$ cat config.mk
export PLATFORM = ihp-sg13g2
export DESIGN_NAME = rom_fetch_ctrl
export DESIGN_NICKNAME = d
export VERILOG_FILES = /design/src/rtl/fetch_pkg.sv /design/src/rtl/rom_port_arb.sv /design/src/rtl/rom_fetch_ctrl.sv
export SDC_FILE = /design/constraint.sdc
export NUM_CORES = 1
export LEC_CHECK = 0
export ABC_AREA = 0
export ABC_CLOCK_PERIOD_IN_PS = 3940
export CELL_PAD_IN_SITES_DETAIL_PLACEMENT = 1
export CELL_PAD_IN_SITES_GLOBAL_PLACEMENT = 2
export CORE_UTILIZATION = 43
export CTS_CLUSTER_DIAMETER = 150
export DETAILED_ROUTE_END_ITERATION = 16
export DONT_BUFFER_PORTS = 1
export PLACE_DENSITY_LB_ADDON = 0.1
export SLEW_MARGIN = 20
export SYNTH_ARGS = -nofsm -noshare
export SYNTH_HDL_FRONTEND = slang
export SYNTH_SLANG_ARGS = --single-unit
$ cat constraint.sdc
create_clock -name clk -period 3.94 [get_ports clk]
set_input_delay 0.197 -clock clk [delete_from_list [all_inputs] [get_ports clk]]
set_output_delay 0.197 -clock clk [all_outputs]
set_load 0.005 [all_outputs]
$ cat src/rtl/fetch_pkg.sv
// Shared types and defaults for the ROM instruction fetch controller.
// Holds the FSM state enum, parameter defaults and the PC range check.
package fetch_pkg;

    typedef enum logic [1:0] {
        ST_IDLE,
        ST_FETCH,
        ST_HALT,
        ST_FAULT
    } fetch_state_e;

    localparam logic [31:0] DEF_RESET_PC         = 32'h0000_0000;
    localparam int unsigned DEF_ROM_DEPTH        = 256;
    localparam logic [31:0] DEF_HALT_WORD        = 32'hFFFF_FFFF;
    localparam int unsigned DEF_DBG_STARVE_LIMIT = 4;

    // True when a byte address is word aligned and inside the ROM.
    function automatic logic pc_in_rom(input logic [31:0] a,
                                       input int unsigned depth);
        logic [33:0] lim;
        lim = 34'(depth) << 2;
        return (a[1:0] == 2'b00) && ({2'b00, a} < lim);
    endfunction

endpackage

$ cat src/rtl/rom_port_arb.sv
// ROM port arbiter: decides when the debug reader owns the shared ROM port.
// Ports: clk, reset_n, fetch_want (fetch needs ROM this cycle), dbg_req,
// rom_data in; dbg_gnt (combinational), dbg_rvalid/dbg_rdata (registered) out.
module rom_port_arb
    import fetch_pkg::*;
#(
    parameter int unsigned DBG_STARVE_LIMIT = DEF_DBG_STARVE_LIMIT
) (
    input  logic        clk,
    input  logic        reset_n,
    input  logic        fetch_want,
    input  logic        dbg_req,
    input  logic [31:0] rom_data,
    output logic        dbg_gnt,
    output logic        dbg_rvalid,
    output logic [31:0] dbg_rdata
);

    localparam int unsigned CW =
        (DBG_STARVE_LIMIT < 1) ? 1 : $clog2(DBG_STARVE_LIMIT + 1);
    localparam logic [CW-1:0] LIM = CW'(DBG_STARVE_LIMIT);

    logic [CW-1:0] starve_q, starve_d;
    logic          rvalid_q, rvalid_d;
    logic [31:0]   rdata_q, rdata_d;
    logic          forced;

    always_comb begin
        forced   = (starve_q >= LIM);
        // No grant in the read-return cycle: one grant per two cycles.
        dbg_gnt  = reset_n && dbg_req && !rvalid_q
                   && (!fetch_want || forced);
        starve_d = starve_q;
        if (!dbg_req || dbg_gnt) begin
            starve_d = '0;
        end else if (!forced) begin
            starve_d = starve_q + 1'b1;
        end
        rvalid_d = dbg_gnt;
        rdata_d  = dbg_gnt ? rom_data : rdata_q;
    end

    always_ff @(posedge clk) begin
        if (!reset_n) begin
            starve_q <= '0;
            rvalid_q <= 1'b0;
            rdata_q  <= 32'h0;
        end else begin
            starve_q <= starve_d;
            rvalid_q <= rvalid_d;
            rdata_q  <= rdata_d;
        end
    end

    assign dbg_rvalid = rvalid_q;
    assign dbg_rdata  = rdata_q;

endmodule

$ cat src/rtl/rom_fetch_ctrl.sv
// Sequential instruction fetch from a combinational ROM with redirect,
// halt/fault detection and a shared debug read port.
// Ports: clk, reset_n, run; rom_addr/rom_data ROM port; inst_* valid/ready
// output; redirect_*; dbg_req/addr/gnt/rvalid/rdata; halted, fault.
module rom_fetch_ctrl
    import fetch_pkg::*;
#(
    parameter logic [31:0] RESET_PC         = DEF_RESET_PC,
    parameter int unsigned ROM_DEPTH        = DEF_ROM_DEPTH,
    parameter logic [31:0] HALT_WORD        = DEF_HALT_WORD,
    parameter int unsigned DBG_STARVE_LIMIT = DEF_DBG_STARVE_LIMIT
) (
    input  logic        clk,
    input  logic        reset_n,
    input  logic        run,
    output logic [31:0] rom_addr,
    input  logic [31:0] rom_data,
    output logic        inst_valid,
    input  logic        inst_ready,
    output logic [31:0] inst_data,
    output logic [31:0] inst_pc,
    input  logic        redirect_valid,
    input  logic [31:0] redirect_pc,
    input  logic        dbg_req,
    input  logic [31:0] dbg_addr,
    output logic        dbg_gnt,
    output logic        dbg_rvalid,
    output logic [31:0] dbg_rdata,
    output logic        halted,
    output logic        fault
);

    fetch_state_e state_q, state_d;
    logic [31:0]  pc_q, pc_d;
    logic         valid_q, valid_d;
    logic [31:0]  data_q, data_d;
    logic [31:0]  ipc_q, ipc_d;
    logic         halted_q, halted_d;
    logic         fault_q, fault_d;
    logic         slot_open;
    logic         fetch_want;
    logic         gnt;

    assign slot_open  = !valid_q || inst_ready;
    assign fetch_want = (state_q == ST_FETCH) && slot_open;

    rom_port_arb #(
        .DBG_STARVE_LIMIT(DBG_STARVE_LIMIT)
    ) u_arb (
        .clk       (clk),
        .reset_n   (reset_n),
        .fetch_want(fetch_want),
        .dbg_req   (dbg_req),
        .rom_data  (rom_data),
        .dbg_gnt   (gnt),
        .dbg_rvalid(dbg_rvalid),
        .dbg_rdata (dbg_rdata)
    );

    assign rom_addr = gnt ? dbg_addr : pc_q;

    always_comb begin
        state_d  = state_q;
        pc_d     = pc_q;
        valid_d  = valid_q;
        data_d   = data_q;
        ipc_d    = ipc_q;
        halted_d = halted_q;
        fault_d  = fault_q;
        unique case (state_q)
            ST_IDLE: begin
                if (run) begin
                    state_d = ST_FETCH;
                end
            end
            ST_FETCH: begin
                if (redirect_valid) begin
                    // Redirect wins even over a forced debug grant.
                    valid_d = 1'b0;
                    if (pc_in_rom(redirect_pc, ROM_DEPTH)) begin
                        pc_d = redirect_pc;
                    end else begin
                        state_d = ST_FAULT;
                        fault_d = 1'b1;
                    end
                end else if (slot_open) begin
                    valid_d = 1'b0;
                    if (!gnt) begin
                        if (!pc_in_rom(pc_q, ROM_DEPTH)) begin
                            state_d = ST_FAULT;
                            fault_d = 1'b1;
                        end else if (rom_data == HALT_WORD) begin
                            state_d  = ST_HALT;
                            halted_d = 1'b1;
                        end else begin
                            valid_d = 1'b1;
                            data_d  = rom_data;
                            ipc_d   = pc_q;
                            pc_d    = pc_q + 32'd4;
                        end
                    end
                end
            end
            default: begin
            end
        endcase
    end

    always_ff @(posedge clk) begin
        if (!reset_n) begin
            state_q  <= ST_IDLE;
            pc_q     <= RESET_PC;
            valid_q  <= 1'b0;
            data_q   <= 32'h0;
            ipc_q    <= 32'h0;
            halted_q <= 1'b0;
            fault_q  <= 1'b0;
        end else begin
            state_q  <= state_d;
            pc_q     <= pc_d;
            valid_q  <= valid_d;
            data_q   <= data_d;
            ipc_q    <= ipc_d;
            halted_q <= halted_d;
            fault_q  <= fault_d;
        end
    end

    assign dbg_gnt    = gnt;
    assign inst_valid = valid_q;
    assign inst_data  = data_q;
    assign inst_pc    = ipc_q;
    assign halted     = halted_q;
    assign fault      = fault_q;

endmodule

# Word-level counts from Yosys, hierarchy flattened
# Index checks and enable logic that the tools add are counted.
dict set report totals {
  ff_bits 137
  latch_bits 0
  ramBits 0
  romBits 0
  out_inout_bits 133
  mem_count 0
}
dict set report classes {
  addsub 2
  mul 0
  n_div 0
  n_lt_le_gt_ge 3
  n_eq_ne 12
  shifts 0
  n_mux 25
  bitwise 4
  reduce_logical 26
}
# op n
set ops {}
lappend ops {{two-way mux 32 bit} 7}
lappend ops {{< comparator 32 x 11 -> 1 bit, second input constant} 2}
lappend ops {{adder 32 x 3 -> 32 bit, second input constant} 1}
lappend ops {{== test 32 bit, second input constant} 1}
lappend ops {{AND reduction 6 bit} 4}
lappend ops {{two-way mux 2 bit} 7}
lappend ops {{two-way mux 1 bit} 10}
lappend ops {{inequality test 2 bit, second input constant} 5}
lappend ops {{inequality test 3 bit, second input constant} 3}
lappend ops {{logical AND 1 bit} 6}
lappend ops {{logical NOT 2 bit} 3}
lappend ops {{nonzero test 2 bit} 3}
lappend ops {{AND reduction 5 bit} 1}
lappend ops {{logical NOT 1 bit} 4}
lappend ops {{inequality test 4 x 3 -> 1 bit, second input constant} 1}
lappend ops {{NOT 1 bit} 4}
lappend ops {{one-hot mux 2 bit (2 select lines)} 1}
lappend ops {{adder 3 x 1 -> 3 bit, second input constant} 1}
lappend ops {{>= comparator 3 bit, second input constant} 1}
lappend ops {{logical OR 1 bit} 3}
lappend ops {{== test 2 x 1 -> 1 bit, second input constant} 1}
lappend ops {{inequality test 2 x 1 -> 1 bit, second input constant} 1}
lappend ops {{AND reduction 2 bit} 1}
lappend ops {{OR reduction 2 bit} 1}

# Depth between registers and ports, before layout
dict set report depth {
  word_depth 10
  ltp_mapped 10
  depth_no_buf 6
}

# By module
# Synthesis repeated with hierarchy kept, for this count alone.
dict set report hier_totals {
  hier_cells 587
  hier_area_um2 11900.6
}
# module instances cells_per_inst area_per_inst_um2 seq_area_each_um2
set by_module_without_submodules {}
lappend by_module_without_submodules {rom_fetch_ctrl 1 423 8827.1 4947.9}
lappend by_module_without_submodules {rom_port_arb 1 164 3073.6 1763.6}

# Least setup slack after synthesis
# Ideal clock, no wire load.
dict set report synth_timing {
  path_type {input port to flip-flop}
  start {input reset_n}
  end {register pc_q[9]}
  setup_time_ps 122
  t_arrival_ps 1234
  setup_slack_ps 2585
  cell_stages 8
  path_cell_list {buf_16 and2_1 a221oi_1 nand4_1 a22oi_1 buf_8 nor2b_2 mux2_1}
}
dict set report synth_between {
  elab_chain_len 5
}
# element line
set synth_rtl {}
lappend synth_rtl {{start, declared} rom_fetch_ctrl.sv:14} ;# input logic reset_n,
lappend synth_rtl {{logical AND 1 bit (2 in series)} rom_port_arb.sv:31} ;# dbg_gnt = reset_n && dbg_req && !rvalid_q
lappend synth_rtl {{logical AND 1 bit} rom_port_arb.sv:32} ;# && (!fetch_want || forced);
lappend synth_rtl {{inequality test 2 bit (no line)} n/a}
lappend synth_rtl {{AND reduction 6 bit (no line)} n/a}
lappend synth_rtl {{end signal, assigned} rom_fetch_ctrl.sv:120} ;# pc_q <= pc_d;
lappend synth_rtl {{end, declared} rom_fetch_ctrl.sv:34} ;# logic [31:0] pc_q, pc_d;
# Several ways; a longest one is shown, not always the timed one.
# A chain may end at the register's enable or synchronous reset.

# Worst setup path in the final report
dict set report layout_timing {
  start {register pc_q[25]}
  end {register data_q[30] (netlist: inst_data[30])}
}
dict set report layout_between {
  elab_chain_len 3
}
# element line
set layout_rtl {}
lappend layout_rtl {{< comparator 32 x 11 -> 1 bit} fetch_pkg.sv:22} ;# return (a[1:0] == 2'b00) && ({2'b00, a} < lim);
lappend layout_rtl {{logical AND 1 bit} fetch_pkg.sv:22}
lappend layout_rtl {{AND reduction 6 bit (no line)} n/a}
lappend layout_rtl {{end signal, assigned} rom_fetch_ctrl.sv:122} ;# data_q <= data_d;
lappend layout_rtl {{end, declared} rom_fetch_ctrl.sv:36} ;# logic [31:0] data_q, data_d;
# No other way between the ends.

==> out/results.ini <==
[clocking]
cts_root_buffer=buf_8
postCtsSetupRepairBufs=0
cts_sinks=137
tritoncts.num_buffers=49
clock_latency_ps=370
cts_buffer_depth=3
clkTransAtPathRegs_ps=20
cts_tree=built
htreeDepth=5

[floorplan]
core_um2=25800
die-height_um=198
initial_utilization_pct=44.1
rows=42
tap_cells=0
die_width_um=198
ioPinCount=235
dieArea_um2=39100

[synth]
synthCells=567
ys.flop_type=dfrbpq_1
synth-seq-area-share_pct=59.0
synth.cell_area_um2=11400
ys_warn_count=1
ys_top_cells_by_area=dfrbpq_1 59%, mux2_1 12%, and2_1 7.7%
yosysUniqueCellTypes=33
synth_area_per_cell_um2=20.1
ys_ff_latch=137
synth_top_area_share_pct=59.0
yosysTopAreaCell=dfrbpq_1
ys_top_cells_by_count=137 x dfrbpq_1, 97 x and2_1, 73 x mux2_1
yosys.cell_count.top_type=dfrbpq_1

[route]
dr.pass1.iters=4
drt.antenna.violating_nets=0
routed_wl_um=27000
wl_metal2_um=15000
wl_metal3_um=11700
num_vias=4527
vias_per_cell=5.64
wl_metal4_um=303
post_drt_wl_per_cell_um=33.7
drt_iter0_markers=178
drc=0

[sta]
tightest_slew_ps=434
layout_min_cycle_time_ps=2130
max_freq_mhz=470
setup_viol=0
rsz0062_at_grt=no
hold_violations=0
drv_fanout=1
slew_headroom_pct=82.7
setup_tns_ps=0
fin_crit_sh_pct=54.0
skew_ps=9.11
drv_slew=0

[critical_path]
cp_slowest_cell=nand3_1
crit_chain=nor4_1 > and4_1 > and4_1 > nand3_1 > buf_1 > buf_1 > mux2_1 > and2_1
required_ps=4190
cp.arrival_ps=2380
worstSetupPathType=reg -> reg
startpoint=pc_q[25]
cp.buffers_inverters=2
r2r-start=pc_q[25]
critPathMaxFanout=8
cpPeakStageDelay_ps=380
endpoint_kind=flip-flop
start_kind=flip-flop
path_delay_family=simple AND/OR/NAND/NOR gates

[flow_run]
max-cap-violations=0

[pwr]
powerDensity_nw_per_um2=268
irDropWorstVdd_v=0.00221
leakagePower_nw=734
total_power_mw=3.87

[grt]
antenna_found_initial=0
grt_max_degree=42
grt_pass1_wl_um=39700
gr-usage-all-layers_pct=9.13
first_global_vias=4921
gr-total-overflow=0

[placement]
io_buffers=0
place_area_um2=12200
hpwl_um=19800
gp_congestion=0.578
dpl.cell_count=698

[finish]
fin_nets=897
final-seq-area_um2=6710
nFillCells=1593
fin_cells=802
area.growth.synth_to_final_pct=27.0
fin_util_pct=56.1
multiInputGateArea_um2=4210
drive_gt1_share_pct=6.61
post-route-cell-area_um2=14400
diodes=0

[outcome]
failed_checks=fanout limit
status=complete, but fails checks

[min_path]
worstHoldStart=redirect_valid
hp-class=in -> reg

[worst reg2reg max path, stage by stage (launching register included)]
cell and delay [ps]:
dfrbpq_1 190, nor4_1 210, and4_1 230, and4_1 220
nand3_1 380, buf_1 270, buf_1 230, mux2_1 190
and2_1 90
[report_power, final]
group          internal [mW]  switching (mW)
Combinational         0.0951          0.0944
Clock                   1.21           0.509
Sequential              1.94          0.0244
[metrics by stage]
stage / hold WS (ps) / worst slack [ps]
finish: 14.8 / 1810
CTS: 0.356 / 1700
detailed placement: 281 / 1780
floorplan: 263 / 2580
global placement: 275 / 1840
global route: 1.72 / 1560
[routing by layer]
| metal | GRT usage [%] | up-vias | part of all wire, % |
|---|---|---|---|
| Metal1 | - | 2384 | - |
| Metal2 | 23.4 | 2086 | 56 |
| Metal3 | 14.1 | 57 | 43 |
| Metal4 | 0 | 0 | 1.1 |
| Metal5 | 0 | - | 0 |
[timing repair]
action,4_1_cts,5_1_grt
endpoints found under the hold margin,77,2
hold buffers,37,2
gates resized for setup,0,0
[final cells by class]
class                           count  share of cell area [%]
Multi-Input combinational cell    383                    29.1
Timing Repair Buffer               79                    6.42
Inverter                            8                   0.339
Clock buffer                       49                    10.4
Clock inverter                      9                   0.339
Sequential cell                   137                    46.5
Tie cell                          137                    6.89
[logic make-up (layout without fill, tap and decap cells)]
logic type / after synthesis / count (layout) / synth area share, %
other cells: 1 / 137 / 0.0638
flops: 137 / 137 / 59.0
mux: 73 / 73 / 11.6
simple gates: 243 / 243 / 19.5
xor+xnor: 1 / 1 / 0.128
buf+inv: 46 / 145 / 3.93
compound gates: 66 / 66 / 5.73
[layout by cell type, fill, tap and decap left out, drive strengths merged, types with 11 or more instances in the layout]
master and n:
and2 97, tiehi 137, mux2 73, nand2 42, dfrbpq 137, dlygate4sd3 39
a21oi 42, buf 89, nor4 16, nand2b 36, inv 17, nand4 11
[path summary, 6_finish.rpt]
kind	slack, ps	to	depth (start not counted)
worst max register to register	1810	inst_data[30]	8
worst max-delay path	1810	inst_data[30]	8
worst min register to register	280	inst_pc[23]	1
worst min-delay path	10	pc_q[3]	2
[sequential cells by signal, indices dropped and copies added (netlist names)]
register          flops
inst_data            32
inst_pc              32
pc_q                 32
u_arb.dbg_rdata      32
u_arb.starve_q        3
state_q               2
fault                 1
halted                1
inst_valid            1
u_arb.dbg_rvalid      1
No activity file was read; power rests on OpenSTA's default activity.
